$ cat config.mk
export PLATFORM = asap7
export DESIGN_NAME = vector_list_seq
export DESIGN_NICKNAME = d
export VERILOG_FILES = /design/src/rtl/vector_pkg.sv /design/src/rtl/vector_xform.sv /design/src/rtl/vector_list_seq.sv
export SDC_FILE = /design/constraint.sdc
export NUM_CORES = 1
export LEC_CHECK = 0
export ABC_AREA = 1
export BUFFER_PORTS_ARGS = -buffer_cell BUFx4_ASAP7_75t_R
export CORE_MARGIN = 2.5
export CORE_UTILIZATION = 55
export CORNER = TC
export DETAILED_ROUTE_END_ITERATION = 16
export GPL_TIMING_DRIVEN = 1
export PLACE_DENSITY = 0.83
export SYNTH_ARGS = -nofsm -noshare
export SYNTH_HDL_FRONTEND = slang
export SYNTH_SLANG_ARGS = --single-unit
$ cat constraint.sdc
# times in ps, capacitances in fF
create_clock -name clk -period 690 [get_ports clk]
set_clock_uncertainty 10 [all_clocks]
set_input_delay 138 -clock clk [delete_from_list [all_inputs] [get_ports clk]]
set_output_delay 138 -clock clk [all_outputs]
set_load 0.5 [all_outputs]
$ cat src/rtl/vector_pkg.sv
// Shared types and helpers for the multi-list vector fetcher: FSM state
// encoding, display-list entry flags and the frame clamp.
package vector_pkg;

    typedef enum logic [3:0] {
        S_IDLE     = 4'd0,
        S_FSTART   = 4'd1,
        S_FETCH    = 4'd2,
        S_MEMWAIT  = 4'd3,
        S_DECODE   = 4'd4,
        S_SEND     = 4'd5,
        S_WAITDONE = 4'd6,
        S_NEXTLIST = 4'd7
    } state_t;

    typedef struct packed {
        logic line;
        logic pos;
        logic last;
    } entry_flags_t;

    function automatic int clamp(input int v, input int lo, input int hi);
        if (v < lo) return lo;
        if (v > hi) return hi;
        return v;
    endfunction

endpackage

$ cat src/rtl/vector_xform.sv
// One axis of the entry transform: unsigned coordinate plus signed per-list
// offset, saturated to the frame window (never wraps).
module vector_xform
    import vector_pkg::*;
#(
    parameter int COORD_W   = 8,
    parameter int OUT_WIDTH = 8,
    parameter int FRAME_MIN = 0,
    parameter int FRAME_MAX = 255
) (
    input  logic        [COORD_W-1:0] coord_i,
    input  logic signed [COORD_W:0]   off_i,
    output logic signed [OUT_WIDTH:0] coord_o
);

    logic signed [COORD_W+1:0] sum;

    // Two guard bits keep max coordinate + max offset and 0 + min offset exact.
    always_comb begin
        sum     = $signed({2'b00, coord_i}) + $signed({off_i[COORD_W], off_i});
        coord_o = (OUT_WIDTH+1)'(clamp(int'(sum), FRAME_MIN, FRAME_MAX));
    end

endmodule

$ cat src/rtl/vector_list_seq.sv
// Multi-list display-list walker: fetches entries, offsets and clamps them,
// and hands each DRAW to the downstream line drawer via go/busy/done.
module vector_list_seq
    import vector_pkg::*;
#(
    parameter int COORD_W   = 8,
    parameter int ADR_WIDTH = 8,
    parameter int NUM_LISTS = 4,
    parameter int MAX_LEN   = 64,
    parameter int FRAME_MIN = 0,
    parameter int FRAME_MAX = 255,
    parameter int OUT_WIDTH = 8
) (
    input  logic                                                  clk,
    input  logic                                                  rst,
    input  logic        [NUM_LISTS*ADR_WIDTH-1:0]                 list_base,
    input  logic        [NUM_LISTS-1:0]                           list_en,
    input  logic        [NUM_LISTS*(COORD_W+1)-1:0]               list_offx,
    input  logic        [NUM_LISTS*(COORD_W+1)-1:0]               list_offy,
    output logic        [ADR_WIDTH-1:0]                           adr,
    input  logic        [COORD_W-1:0]                             x,
    input  logic        [COORD_W-1:0]                             y,
    input  logic                                                  line,
    input  logic                                                  pos,
    input  logic                                                  last,
    output logic                                                  go,
    output logic signed [OUT_WIDTH:0]                             stax,
    output logic signed [OUT_WIDTH:0]                             stay,
    output logic signed [OUT_WIDTH:0]                             endx,
    output logic signed [OUT_WIDTH:0]                             endy,
    input  logic                                                  busy,
    input  logic                                                  done,
    output logic                                                  vector_reset,
    output logic        [((NUM_LISTS > 1) ? $clog2(NUM_LISTS) : 1)-1:0] cur_list,
    output logic                                                  len_err,
    output logic        [3:0]                                     state_debug
);

    localparam int LIST_W = (NUM_LISTS > 1) ? $clog2(NUM_LISTS) : 1;
    localparam int IDX_W  = (MAX_LEN > 1) ? $clog2(MAX_LEN) : 1;
    localparam logic signed [OUT_WIDTH:0] PEN_HOME = (OUT_WIDTH+1)'(FRAME_MIN);

    state_t                    state_q;
    logic [IDX_W-1:0]          idx_q;
    logic [NUM_LISTS-1:0]      en_q;
    logic [LIST_W-1:0]         cur_q;
    logic                      last_q;
    logic                      go_q;
    logic                      vr_q;
    logic                      len_err_q;
    logic [ADR_WIDTH-1:0]      adr_q;
    logic signed [OUT_WIDTH:0] pen_x_q, pen_y_q;
    logic signed [OUT_WIDTH:0] stax_q, stay_q, endx_q, endy_q;

    logic [ADR_WIDTH-1:0]      cur_base;
    logic signed [COORD_W:0]   cur_offx, cur_offy;
    logic signed [OUT_WIDTH:0] tx, ty;
    logic [LIST_W-1:0]         first_list, next_list;
    logic                      next_found;
    logic                      term_last, list_done;
    entry_flags_t              flags;

    assign flags = '{line: line, pos: pos, last: last};

    always_comb begin
        cur_base   = list_base[int'(cur_q)*ADR_WIDTH +: ADR_WIDTH];
        cur_offx   = $signed(list_offx[int'(cur_q)*(COORD_W+1) +: COORD_W+1]);
        cur_offy   = $signed(list_offy[int'(cur_q)*(COORD_W+1) +: COORD_W+1]);
        first_list = '0;
        next_list  = '0;
        next_found = 1'b0;
        // Descending scans so the lowest qualifying index wins.
        for (int i = NUM_LISTS-1; i >= 0; i--) begin
            if (list_en[i]) first_list = LIST_W'(i);
            if (en_q[i] && (i > int'(cur_q))) begin
                next_list  = LIST_W'(i);
                next_found = 1'b1;
            end
        end
        // The last flag comes from the bus in DECODE, from the latch after a draw.
        term_last = (state_q == S_DECODE) ? flags.last : last_q;
        list_done = term_last || (idx_q == IDX_W'(MAX_LEN-1));
    end

    vector_xform #(
        .COORD_W(COORD_W), .OUT_WIDTH(OUT_WIDTH),
        .FRAME_MIN(FRAME_MIN), .FRAME_MAX(FRAME_MAX)
    ) u_xform_x (
        .coord_i(x), .off_i(cur_offx), .coord_o(tx)
    );

    vector_xform #(
        .COORD_W(COORD_W), .OUT_WIDTH(OUT_WIDTH),
        .FRAME_MIN(FRAME_MIN), .FRAME_MAX(FRAME_MAX)
    ) u_xform_y (
        .coord_i(y), .off_i(cur_offy), .coord_o(ty)
    );

    always_ff @(posedge clk or negedge rst) begin
        if (!rst) begin
            state_q   <= S_IDLE;
            idx_q     <= '0;
            en_q      <= '0;
            cur_q     <= '0;
            last_q    <= 1'b0;
            go_q      <= 1'b0;
            vr_q      <= 1'b0;
            len_err_q <= 1'b0;
            adr_q     <= '0;
            pen_x_q   <= '0;
            pen_y_q   <= '0;
            stax_q    <= '0;
            stay_q    <= '0;
            endx_q    <= '0;
            endy_q    <= '0;
        end else begin
            go_q <= 1'b0;
            vr_q <= 1'b0;
            case (state_q)
                S_IDLE: begin
                    adr_q <= '0;
                    if (|list_en) state_q <= S_FSTART;
                end
                S_FSTART: begin
                    if (|list_en) begin
                        vr_q    <= 1'b1;
                        en_q    <= list_en;
                        cur_q   <= first_list;
                        idx_q   <= '0;
                        pen_x_q <= PEN_HOME;
                        pen_y_q <= PEN_HOME;
                        state_q <= S_FETCH;
                    end else begin
                        state_q <= S_IDLE;
                    end
                end
                S_FETCH: begin
                    adr_q   <= cur_base + ADR_WIDTH'(idx_q);
                    state_q <= S_MEMWAIT;
                end
                S_MEMWAIT: state_q <= S_DECODE;
                S_DECODE: begin
                    last_q <= flags.last;
                    if (flags.line && !flags.pos) begin
                        stax_q  <= pen_x_q;
                        stay_q  <= pen_y_q;
                        endx_q  <= tx;
                        endy_q  <= ty;
                        pen_x_q <= tx;
                        pen_y_q <= ty;
                        state_q <= S_SEND;
                    end else begin
                        if (flags.pos) begin
                            pen_x_q <= tx;
                            pen_y_q <= ty;
                        end
                        if (list_done) begin
                            if (!term_last) len_err_q <= 1'b1;
                            state_q <= S_NEXTLIST;
                        end else begin
                            idx_q   <= idx_q + 1'b1;
                            state_q <= S_FETCH;
                        end
                    end
                end
                S_SEND: begin
                    if (!busy) begin
                        go_q    <= 1'b1;
                        state_q <= S_WAITDONE;
                    end
                end
                S_WAITDONE: begin
                    if (done) begin
                        if (list_done) begin
                            if (!term_last) len_err_q <= 1'b1;
                            state_q <= S_NEXTLIST;
                        end else begin
                            idx_q   <= idx_q + 1'b1;
                            state_q <= S_FETCH;
                        end
                    end
                end
                S_NEXTLIST: begin
                    pen_x_q <= PEN_HOME;
                    pen_y_q <= PEN_HOME;
                    idx_q   <= '0;
                    if (next_found) begin
                        cur_q   <= next_list;
                        state_q <= S_FETCH;
                    end else begin
                        state_q <= S_FSTART;
                    end
                end
                default: state_q <= S_IDLE;
            endcase
        end
    end

    assign adr          = adr_q;
    assign go           = go_q;
    assign stax         = stax_q;
    assign stay         = stay_q;
    assign endx         = endx_q;
    assign endy         = endy_q;
    assign vector_reset = vr_q;
    assign cur_list     = cur_q;
    assign len_err      = len_err_q;
    assign state_debug  = state_q;

endmodule
; Word level (Yosys, flattened, before mapping)
; Cells that the tools add are included.
[op_classes]
n_shift = 3
n_reduce_logical = 20
addsub = 4
mux = 56
eq_ne = 15
mul = 1
order_cmp = 7
[ops]
columns = op, n
row1 = $mux 9, 9
row2 = $shiftx 36x7->9, 2
row3 = $pmux 9 s3, 2
row4 = $pmux 4 s8, 1
row5 = $shiftx 32x6->8, 1
row6 = $mux 6, 4
row7 = $pmux 6 s4, 1
row8 = $mux 2, 11
row9 = $add 9x9->10, 2
row10 = $gt 10x9->1 const B, 2
row11 = $lt 10x1->1 const B, 2
row12 = $mux 1, 18
row13 = $eq 4x3->1 const B, 4
row14 = $mux 8, 2
row15 = $pmux 8 s2, 1
row16 = $mux 4, 3
row17 = $ne 2x2->1 const B, 6
row18 = $reduce_and 3->1, 4
row19 = $add 8x6->8, 1
row20 = $eq 4x2->1 const B, 2
row21 = $add 6x1->6 const B, 1
row22 = $eq 6x6->1 const B, 1
row23 = $mul 2x4->6 const B, 1
row24 = $mux 3, 2
row25 = 16 further kinds, 23
[word_totals]
word_cells = 121
output_inout_bits = 53
register_bits = 82
inputBits = 131

; Longest topological paths before layout
; Gate-level depths: netlist (run 1).
[depth]
ltp_word = 11
depth_mapped = 17
mapped_depth_nobuf = 14

; Hierarchy
; From an unflattened synthesis (run 1), not the netlist that was laid out.
[unflattened]
cells_unflattened = 829
area_unflattened_um2 = 97.351
[modules_own_cells]
columns = module, instances, area_each_um2, cells_each
row1 = vector_list_seq, 1, 80.700, 671
row2 = vector_xform, 2, 8.325, 79

; Worst setup path after synthesis (run 1)
; No wires, ideal clock.
[synth_timing]
path_type = flip-flop to flip-flop
startpoint = register cur_q[0] (netlist: cur_list[0])
endpoint = register pen_x_q[1]
period_less_slack_ps = 520.6
path_slack_ps = 169.4
required_ps = 651.7
t_arrival_ps = 482.3
stages_incl_launch_ff = 17
cell_sequence = DFFASRHQNx1 > BUFx12f > INVx8 > BUFx4f > BUFx2 > BUFx2 > NAND2x1 > AO32x1 > FAx1 > NOR2x1 > INVx1 > OAI21x1 > OAI21x1 > NAND3x2 > AOI21x1 > AOI21x1 > OAI21x1
[synth_via]
elab_chain_len = 11
[synth_lines]
columns = element, line_no
row1 = from (decl), vector_list_seq.sv:46  ; logic [LIST_W-1:0] cur_q;
row2 = from (signal assigned), vector_list_seq.sv:128  ; cur_q <= first_list;
row3 = from (signal assigned), vector_list_seq.sv:188  ; cur_q <= next_list;
row4 = $mul 2x4->6 (*), vector_list_seq.sv:67  ; cur_offx = $signed(list_offx[int'(cur_q)*(COORD_W+1) +: COORD_W+1]);
row5 = $shiftx 36x7->9 (*), vector_list_seq.sv:67
row6 = $add 9x9->10 (*), vector_xform.sv:20  ; sum = $signed({2'b00, coord_i}) + $signed({off_i[COORD_W], off_i});
row7 = $gt 10x9->1, vector_pkg.sv:24  ; if (v > hi) return hi;
row8 = $mux 1 (2 in series), vector_pkg.sv:24
row9 = $mux 9, vector_pkg.sv:25  ; return v;
row10 = $mux 9 (*), vector_pkg.sv:24
row11 = $mux 9, vector_list_seq.sv:153  ; if (flags.pos) begin
row12 = $mux 9 (*), vector_list_seq.sv:144  ; if (flags.line && !flags.pos) begin
row13 = $pmux 9 s3 (*), vector_list_seq.sv:119  ; case (state_q)
row14 = to (signal assigned), vector_list_seq.sv:149  ; pen_x_q <= tx;
row15 = to (signal assigned), vector_list_seq.sv:154  ; pen_x_q <= tx;
row16 = to (decl), vector_list_seq.sv:52  ; logic signed [OUT_WIDTH:0] pen_x_q, pen_y_q;
; Mark *: on every way between the ends. The rest lies on a longest branch, timed or not. The select of a mux whose other input is x is not followed.
; A chain may end at the register's enable or synchronous reset.

; Worst setup path in the final report (run 1)
[layout_timing]
startpoint = register cur_q[0] (netlist: cur_list[0])
endpoint = register pen_x_q[2]
; Same word-level chain as after synthesis.

==> results of run 1 <==
==> metrics by stage <==
step                setup slack (ps)  utilization, %
floorplan                        169               -
global placement                 170            69.8
detailed placement               165            69.8
CTS                              161            70.9
global route                     141            70.9
finish                           160            70.9
==> worst max-delay path: stages (launching register included) <==
cell and delay, ps:
DFFASRHQNx1 87, BUFx6f 63, AOI21x1 22, AO32x1 44
OR2x2 30, FAx1 33, NOR2x1 27, INVx1 18
OAI21x1 14, OAI21x1 27, NAND3x2 20, AOI21x1 50
AOI21x1 29, OAI21x1 17
==> worst max path at each step <==
stage               slack, ps  depth (start not counted)    endpoint   startpoint
finish                    160                         13  pen_x_q[2]  cur_list[0]
global route              141                         13  pen_x_q[2]  cur_list[0]
CTS                       161                         13  pen_x_q[2]  cur_list[0]
detailed placement        165                         13     endx[4]  cur_list[0]
global placement          170                         13     endx[3]  cur_list[0]
floorplan                 169                         16  pen_x_q[1]  cur_list[0]
==> area by class of cell <==
class | count | share of cell area, %
Inverter | 129 | 5.25
Clock buffer | 11 | 1.20
Timing Repair Buffer | 181 | 16.7
Tap cell | 92 | 2.42
Multi-Input combinational cell | 478 | 45.6
Sequential cell | 74 | 25.3
Clock inverter | 5 | 0.382
Tie cell | 79 | 3.12
==> per-layer routing <==
metal	share of wire, %	vias to the layer above	track usage (%)	routed length, um
M1	-	2655	-	-
M2	32	3553	16.1	669
M3	43	438	14.9	905
M4	17	127	5.92	362
M5	8.5	0	4.28	181
M6	0	0	0	0
M7	0	-	0	0
==> flip-flops by register name (all words and copies together), names as in the netlist <==
register	flops
adr	8
endx	8
endy	8
pen_x_q	8
pen_y_q	8
stax	8
stay	8
idx_q	6
en_q	3
state_debug	3
cur_list	2
go	1
last_q	1
len_err	1
vector_reset	1
==> power breakdown <==
part	internal, mW	leakage [nW]	switching (mW)
Combinational	0.324	64.2	0.429
Clock	0.0389	2.17	0.0464
Sequential	0.198	12.1	0.0336
==> cells by family (layout without fill, tap and decap cells) <==
family | after synthesis | after routing
AO/OA/AOI/OAI | 207 | 207
XOR/XNOR | 14 | 14
adder cells (fa/ha/maj) | 8 | 8
buffers and inverters | 168 | 326
flip-flops | 74 | 74
other | 2 | 79
AND/OR/NAND/NOR | 249 | 249
==> cells in the mapped netlist (all sizes together) <==
cell type,instances
AND2,21
AND3,14
AND4,2
AO21,50
AO32,19
AOI21,68
AOI22,1
AOI221,1
BUF,39
DFFASRHQN,74
FA,8
INV,129
NAND2,112
NAND3,16
NOR2,69
NOR3,2
OA21,13
OA211,2
OAI21,52
OAI22,1
OR2,6
OR3,6
OR4,1
TIEHI,1
TIELO,1
XNOR2,2
XOR2,12
==> metrics.txt, run 1 <==
outcome=completed; antenna violation net count after detailed routing=0; Worst VDD drop=about 2.7 mV; cell depth of the worst hold path=1; core area=156 um^2; sequential area share after synthesis=31.8%; total CTS buffers=9; Hold WS=about 46 ps; worst slew pin tran=around 210 ps; Compound-Gate Fraction of Synth Area=about 26%; number of H-tree levels=3; WL final=roughly 2.1 mm; most frequent cells in the layout=BUFx4, INVx1, NAND2x1; synth unique cells=38; Bufs on Longest Clock Path=2; Initial Utilization=56.4%; Fin Setup TNS=0 ps; share of cells above drive strength 1=28.1%; Final Max Slew Viols=0; Hold Path Sink=len_err; Max FO, Critical Path=62; Hold Path Origin=len_err; worst r2r src=cur_list[0]; Starting DRT DRC Count=about 170; die width=around 18 um; area of the die=a little over 300 um^2; Yosys top cell area share=a little under a third; xor/xnor cell area share of the yosys netlist=under 10%; YS warnings=1; total design power=1.07 mW; DRC viols=0; Setup Fix Bufs, Post-CTS=0; DR vias=just under 7000; Multi-input gate area=between 50 and 60 um^2; Initial DRT Pass Iterations=4; Detail Placement HPWL=between 1.5 and 2 mm; combinational family with the most area after synthesis=simple AND/OR/NAND/NOR gates; R2R Path End=pen_x_q[2]; r2r setup slk=160 ps; adder-cell share of the synthesized area=around 1.9%; Cells after DPL=1033; commonest non-fill, non-tap cell in the layout=BUFx4; Placer Congestion=~0.57; DP Area=about 110 um^2; worst endpoint data arrival time=about 560 ps; Setup crit end kind=register; CTS tree=built; Clk pin slew, worst setup/hold paths=about 24 ps; hold crit path type=register to register; Final Cell Area=about 110 um^2; Static Leak=just under 80 nW; Via density=approximately 6.5; Area growth syn-to-layout=25.7%; Rel. slew slack=35.5%; maxcap violations=0; Tot GR Track Use=under 10%; Site Rows=46; Clk Latency, worst-skew pair=between 60 and 70 ps; post-route insts no fill=1049; syn avg cell area=between 0.1 and 0.15 um^2; RSZ-0062 raised after global routing=false; Peak Freq=~1900 MHz; period utilisation layout=approximately 77%; first-pass GRT wire length=approximately 3.3 mm; Simple-Gate Fraction of Synth Area=a little over a quarter; Clock Sink Count=74; ant diodes=0; Power Density=approximately 9700 nW/um^2; worst r2r path cells=13; Syn Inst Count=a little over 700; Die Ht=approximately 18 um; CTS root buffer=BUFx4; wire length per cell=~2.0 um; # nets final=1091; CTS-repair resized insts=0; Yosys top cell by area=DFFASRHQNx1; FF+latch count, synth=74; Synth area leaders=DFFASRHQNx1, NAND2x1, AOI21x1; WS Path Type=register to register; largest net degree at the start of global routing=between 70 and 80; final hold viol count=0; Port Buffer Count=about 180; Startpoint Class=register; endpoints failing setup=0; fillers=919; Post-Synthesis Cell Area=approximately 90 um^2; hold_buf cts=0; grt ovf=0; I/O Pins=between 150 and 200; vias in the first global route=6375; Worst Path Required=just over 700 ps; minimum clock period=around 530 ps; Seq. cell area=28.1 um^2
No activity file was read; power rests on OpenSTA's default activity.
==> run 2, diff against run 1 <==
--- a/config.mk
+++ b/config.mk
@@ -8,11 +8,11 @@
 export ABC_AREA = 1
 export BUFFER_PORTS_ARGS = -buffer_cell BUFx4_ASAP7_75t_R
 export CORE_MARGIN = 2.5
-export CORE_UTILIZATION = 55
+export CORE_UTILIZATION = 49
 export CORNER = TC
 export DETAILED_ROUTE_END_ITERATION = 16
 export GPL_TIMING_DRIVEN = 1
-export PLACE_DENSITY = 0.83
+export PLACE_DENSITY = 0.79
 export SYNTH_ARGS = -nofsm -noshare
 export SYNTH_HDL_FRONTEND = slang
 export SYNTH_SLANG_ARGS = --single-unit
==> constraint.sdc (replaced) <==
# times in ps, capacitances in fF
create_clock -name clk -period 445 [get_ports clk]
set_clock_uncertainty 10 [all_clocks]
set_input_delay 89 -clock clk [delete_from_list [all_inputs] [get_ports clk]]
set_output_delay 89 -clock clk [all_outputs]
set_load 0.5 [all_outputs]
==> run 2 against run 1 <==
Net effect: critical path depth increased by 2; cell count increased by 3.4%; combinational power rose by 65%; global-route usage decreased by 0.39 points; critical endpoint is now adr[7]; highest routed layer unchanged.
==> metrics.txt, run 2 (synthesis results as in run 1) <==
period utilisation layout=98.9%; Final Cell Area=114 um^2; WL M2=roughly 760 um; first-pass GRT wire length=about 3.4 mm; Max FO, Critical Path=19; Final Max Slew Viols=0; Detail Placement HPWL=roughly 1.8 mm; outcome=completed; total CTS buffers=9; Net Sw Frac=47.1%; most frequent cells in the layout=BUFx4, INVx1, NAND2x1; hold crit path type=input port to register; worst r2r path cells=15; Static Leak=~83 nW; area of the die=around 340 um^2; Bufs on Longest Clock Path=2; Area growth syn-to-layout=29.6%; worst r2r src=cur_list[0]; Clk Latency, worst-skew pair=around 67 ps; Hold WS=around 42 ps; endpoints failing setup=0; grt ovf=0; Initial DRT Pass Iterations=4; Site Rows=48; Initial Utilization=51.0%; Placer Congestion=0.578; die width=about 18 um; WL M4=~350 um; Startpoint Class=register; wire length per cell=2.04 um; DRC viols=0; Flop pwr share=about 20%; antenna violation net count after detailed routing=0; Power Density=~15000 nW/um^2; commonest non-fill, non-tap cell in the layout=BUFx4; CTS root buffer=BUFx4; fillers=a little over 900; WL final=about 2.2 mm; DR WL M3=949 um; Peak Freq=~2300 MHz; I/O Pins=184; r2r setup slk=around 4.9 ps; ant diodes=0; DR vias=about 6800; Clk pin slew, worst setup/hold paths=around 26 ps; core area=between 150 and 200 um^2; Setup crit end kind=register; largest net degree at the start of global routing=75; RSZ-0062 raised after global routing=true; Tot GR Track Use=7.91%; DP Area=112 um^2; Worst Path Required=483 ps; maxcap violations=0; Clock Sink Count=74; cell depth of the worst hold path=2; Worst VDD drop=4.03 mV; Comb pwr share=71.8%; minimum clock period=440 ps; Hold Path Origin=list_en[3]; Die Ht=around 18 um; # nets final=approximately 1100; net load switching power=816 uW; Via density=6.27; WS Path Type=register to register; final hold viol count=0; share of cells above drive strength 1=between 30% and 40%; CTS tree=built; worst slew pin tran=204 ps; clock share of power=about 7.7%; Hold Path Sink=en_q[3]; vias in the first global route=around 6500; R2R Path End=adr[7]; Int Pwr=approximately 920 uW; Port Buffer Count=178; hold_buf cts=0; Starting DRT DRC Count=153; Rel. slew slack=between 30% and 40%; worst endpoint data arrival time=around 480 ps; number of H-tree levels=3
-- run 2: cell count changes in the layout (fill, tap and decap cells not counted) --
cell,before,now
CKINVDCx5p33,0,1
INVx5,1,0
INVx6,0,2
BUFx10,2,1
BUFx6f,2,6
BUFx4f,0,3
INVx3,3,2
BUFx3,1,26
-- run 2: stage by stage --
stage	worst slack (ps)	setup TNS (ps)	total power, mW	std cells	utilization (%)
floorplan	-26.0	-717	1.37	799	-
global placement	1.90	0	1.59	1062	64.6
detailed placement	0.615	0	1.59	1062	64.6
CTS	3.84	0	1.73	1078	65.7
global route	-10.0	-148	1.82	1085	66.1
finish	4.88	0	1.73	1085	66.1
-- run 2: how the worst max path moves through the flow --
stage                      startpoint         end  slack (ps)  cells after the start
after floorplan           cur_list[0]  pen_x_q[1]         -26                     16
after global placement    cur_list[0]      adr[7]           2                     15
after detailed placement  cur_list[0]      adr[7]         0.6                     15
after CTS                 cur_list[1]  pen_y_q[7]           4                     13
after global routing      cur_list[0]  pen_x_q[6]         -10                     14
final                     cur_list[0]      adr[7]           5                     15
-- run 2: power groups by stage --
stage	Sequential, mW	Clock, mW	Combinational [mW]
CTS	0.355	0.135	1.24
finish	0.354	0.134	1.24
floorplan	0.351	0	1.02
global placement	0.359	0	1.23
global route	0.359	0.143	1.31
detailed placement	0.361	0	1.23
-- run 2: cell type report --
class	instances	area, um^2	area share (%)
multi-input cells	478	50.5	44.2
clock inverters	6	0.787	0.689
well taps	96	2.80	2.45
inverters	129	5.83	5.11
flip-flops and latches	74	28.1	24.6
tie cells	79	3.46	3.03
clock buffers	10	1.12	0.983
repair buffers	213	21.7	19.0
-- run 2: repair_timing --
item,4_1_cts,5_1_grt
setup buffers,0,7
pin swaps,0,9
setup endpoints to repair,2,33
resized for setup,2,1
-- run 2: layer usage --
layer / GRT usage [%] / share of wire (%) / vias to the layer above
M1: - / - / 2720
M2: 16.0 / 34 / 3563
M3: 14.0 / 43 / 412
M4: 5.81 / 16 / 113
M5: 3.47 / 6.7 / 0
M6: 0 / 0 / 0
M7: 0 / 0 / -
-- run 2: worst max-delay path: stages (launching register included) --
cell and delay, ps:
DFFASRHQNx1 63, BUFx6f 28, INVx8 15, BUFx4f 38, NAND2x1 12, AO32x1 36
AND2x2 26, AOI21x1 15, AOI21x1 18, OAI21x1 12, AOI21x1 16, FAx1 23
INVx1 18, OR2x2 27, XOR2x2 32, AO32x1 25
==> run 3, diff against run 2 <==
--- a/config.mk
+++ b/config.mk
@@ -5,14 +5,15 @@
 export SDC_FILE = /design/constraint.sdc
 export NUM_CORES = 1
 export LEC_CHECK = 0
-export ABC_AREA = 1
 export BUFFER_PORTS_ARGS = -buffer_cell BUFx4_ASAP7_75t_R
 export CORE_MARGIN = 2.5
 export CORE_UTILIZATION = 49
 export CORNER = TC
 export DETAILED_ROUTE_END_ITERATION = 16
+export GPL_ROUTABILITY_DRIVEN = 0
 export GPL_TIMING_DRIVEN = 1
 export PLACE_DENSITY = 0.79
+export RECOVER_POWER = 25
 export SYNTH_ARGS = -nofsm -noshare
 export SYNTH_HDL_FRONTEND = slang
 export SYNTH_SLANG_ARGS = --single-unit
==> run 3 against run 2 <==
Net effect: the flow now finishes with violations (slew limit, setup timing); cell count down 0.55%; core utilization up 1.3 points; register-to-register slack worse by 36 ps; area after synthesis down 2.0%; sequential power about the same; die area down 1.5%; critical path type unchanged.
==> metrics.txt, run 3 <==
outcome=finished with violations; failing checks=slew limit, setup timing; Via density=between 6 and 7; Initial Utilization=between 50% and 60%; worst endpoint data arrival time=513 ps; Tot GR Track Use=7.91%; Clock Sink Count=74; antenna violation net count after detailed routing=0; Setup crit end kind=register; wire length per cell=between 2 and 2.5 um; CP Cell Sequence=BUFx6f > AND2x4 > AO21x1 > OR2x2 > OA21x2 > NAND2x2 > FAx1 > INVx1 > FAx1 > NAND2x1 > OA21x2 > OA21x2 > OA31x2 > XNOR2x2 > NAND2x2 > AO32x2; Power Density=roughly 16000 nW/um^2; WL final=around 2.2 mm; Static Leak=around 90 nW; Yosys top cell area share=about a third; minimum clock period=roughly 480 ps; Cells after DPL=roughly 1100; worst slew pin tran=between 300 and 400 ps; # nets final=approximately 1100; CTS root buffer=BUFx4; Final Max Slew Viols=75; Site Rows=48; DRC viols=0; Initial DRT Pass Iterations=4; Synth area leaders=DFFASRHQNx1, NAND2x1, INVx1; core area=171 um^2; maxcap violations=0; asr flop ratio synth=100%; Worst Path Required=roughly 480 ps; Worst path max stage delay=between 80 and 90 ps; total design power=1.82 mW; RSZ-0062 raised after global routing=true; Area growth syn-to-layout=33.8%; synth unique cells=between 40 and 50; largest net degree at the start of global routing=75; ant diodes=0; syn avg cell area=about 0.13 um^2; sequential area share after synthesis=approximately a third; Syn Inst Count=~690; period utilisation layout=107%; Post-Synthesis Cell Area=around 86 um^2; grt ovf=0; Startpoint Class=register; post-route insts no fill=1079; Clk pin slew, worst setup/hold paths=around 24 ps; Peak Freq=roughly 2100 MHz; area of the die=334 um^2; total CTS buffers=9; CTS tree=built; most frequent cell after synthesis=INVx1; most frequent cells in the layout=BUFx4, INVx1, DFFASRHQNx1, TIEHIx1; die width=18.3 um; hold crit path type=input port to register; Starting DRT DRC Count=~180; YS warnings=1; Yosys top cell by area=DFFASRHQNx1; Worst path most repeated cell=OA21x2; share of cells above drive strength 1=~47%; Rel. slew slack=-5.12%; Bufs on Longest Clock Path=2; Worst VDD drop=about 3.9 mV; ys flop type=DFFASRHQNx1; setup ws final=-31.3 ps; DR vias=approximately 6900; I/O Pins=about 180; commonest non-fill, non-tap cell in the layout=BUFx4; Crit-path slowest cell=DFFASRHQNx1; Port Buffer Count=approximately 180; WS Path Type=register to register; Clk Latency, worst-skew pair=64 ps; number of H-tree levels=3; Synth top cells by count=INVx1, DFFASRHQNx1, NAND2x1, AO21x1, OA21x2; endpoints failing setup=36; FF+latch count, synth=74; vias in the first global route=about 6400; Detail Placement HPWL=1.89 mm; Max FO, Critical Path=6; first-pass GRT wire length=between 3 and 4 mm; Die Ht=between 15 and 20 um; final hold viol count=0
-- run 3: changes by cell type in the layout (fill, tap and decap cells not counted), moves of 29 or more --
cell,change
AOI21x1,-50
BUFx3,+35
NAND2x1,-49
NOR2x1,-46
OA211x2,+29
OA21x2,+30
OAI21x1,-30
-- run 3: metal layers --
metal / track usage [%] / wire, um / vias to the layer above
M7: 0 / 0 / -
M6: 0 / 0 / 0
M5: 3.70 / 151 / 0
M4: 6.65 / 382 / 97
M3: 13.3 / 901 / 446
M2: 15.8 / 776 / 3607
M1: - / - / 2759
-- run 3: power by group --
group	total (mW)	switching [mW]	internal [mW]
clock network	0.130	0.0716	0.0589
logic	1.34	0.602	0.734
registers	0.352	0.0555	0.296
total	1.82	0.729	1.09
-- run 3: area by class of cell --
| cell class | instances | area, um^2 |
|---|---|---|
| clock buffers | 12 | 1.37 |
| clock inverters | 3 | 0.277 |
| fillers | 934 | 56.0 |
| inverters | 112 | 4.91 |
| multi-input cells | 456 | 50.0 |
| flip-flops and latches | 74 | 28.1 |
| well taps | 96 | 2.80 |
| tie cells | 79 | 3.46 |
| repair buffers | 247 | 24.7 |
-- run 3: path summary, 6_finish.rpt --
| kind | from | end | slack [ps] | cells past startpoint |
|---|---|---|---|---|
| setup / recovery | cur_list[0] | pen_x_q[7] | -31 | 16 |
| hold / removal | busy | go | 39 | 3 |
| setup reg to reg | cur_list[0] | pen_x_q[7] | -31 | 16 |
| hold reg to reg | endx[5] | endx[5] | 46 | 1 |
| max in group asynchronous | rst | pen_x_q[3] | 282 | 1 |
| min in group asynchronous | rst | state_debug[2] | 77 | 1 |
-- run 3: timing repair --
item,4_1_cts,5_1_grt
gates resized for setup,3,8
hold buffers,0,0
gates cloned,0,1
setup endpoints to repair,35,36
setup buffers,2,5
pin swaps,8,22
-- run 3: cells by family after synthesis --
logic type | synth area share [%]
and+or+nand+nor | 21.1
xor gates and xnor gates | 4.46
buffers and inverters | 10.2
DFF | 32.5
AOI/OAI and AO/OA | 28.1
adders and majority gates | 3.56
other | 0.101
-- run 3: critical path: cells and delay by family (launching register included) --
| family | cells | cell delay, ps |
|---|---|---|
| buf+inv | 2 | 53 |
| flops | 1 | 81 |
| compound gates | 6 | 141 |
| simple gates | 5 | 86 |
| fa+ha+maj | 2 | 48 |
| xor+xnor | 1 | 38 |
-- run 3: metrics by stage --
step / area [um^2] / hold slack (ps) / TNS (ps) / setup slack (ps) / utilization (%)
after floorplan: 91.1 / 45.0 / -2752 / -119 / -
after global placement: 113 / 46.9 / -981 / -40.8 / 65.8
after detailed placement: 113 / 46.9 / -1118 / -43.4 / 65.8
after CTS: 115 / 37.6 / -751 / -31.1 / 67.0
after global routing: 116 / 37.4 / -1315 / -45.7 / 67.4
final: 116 / 38.9 / -791 / -31.3 / 67.4
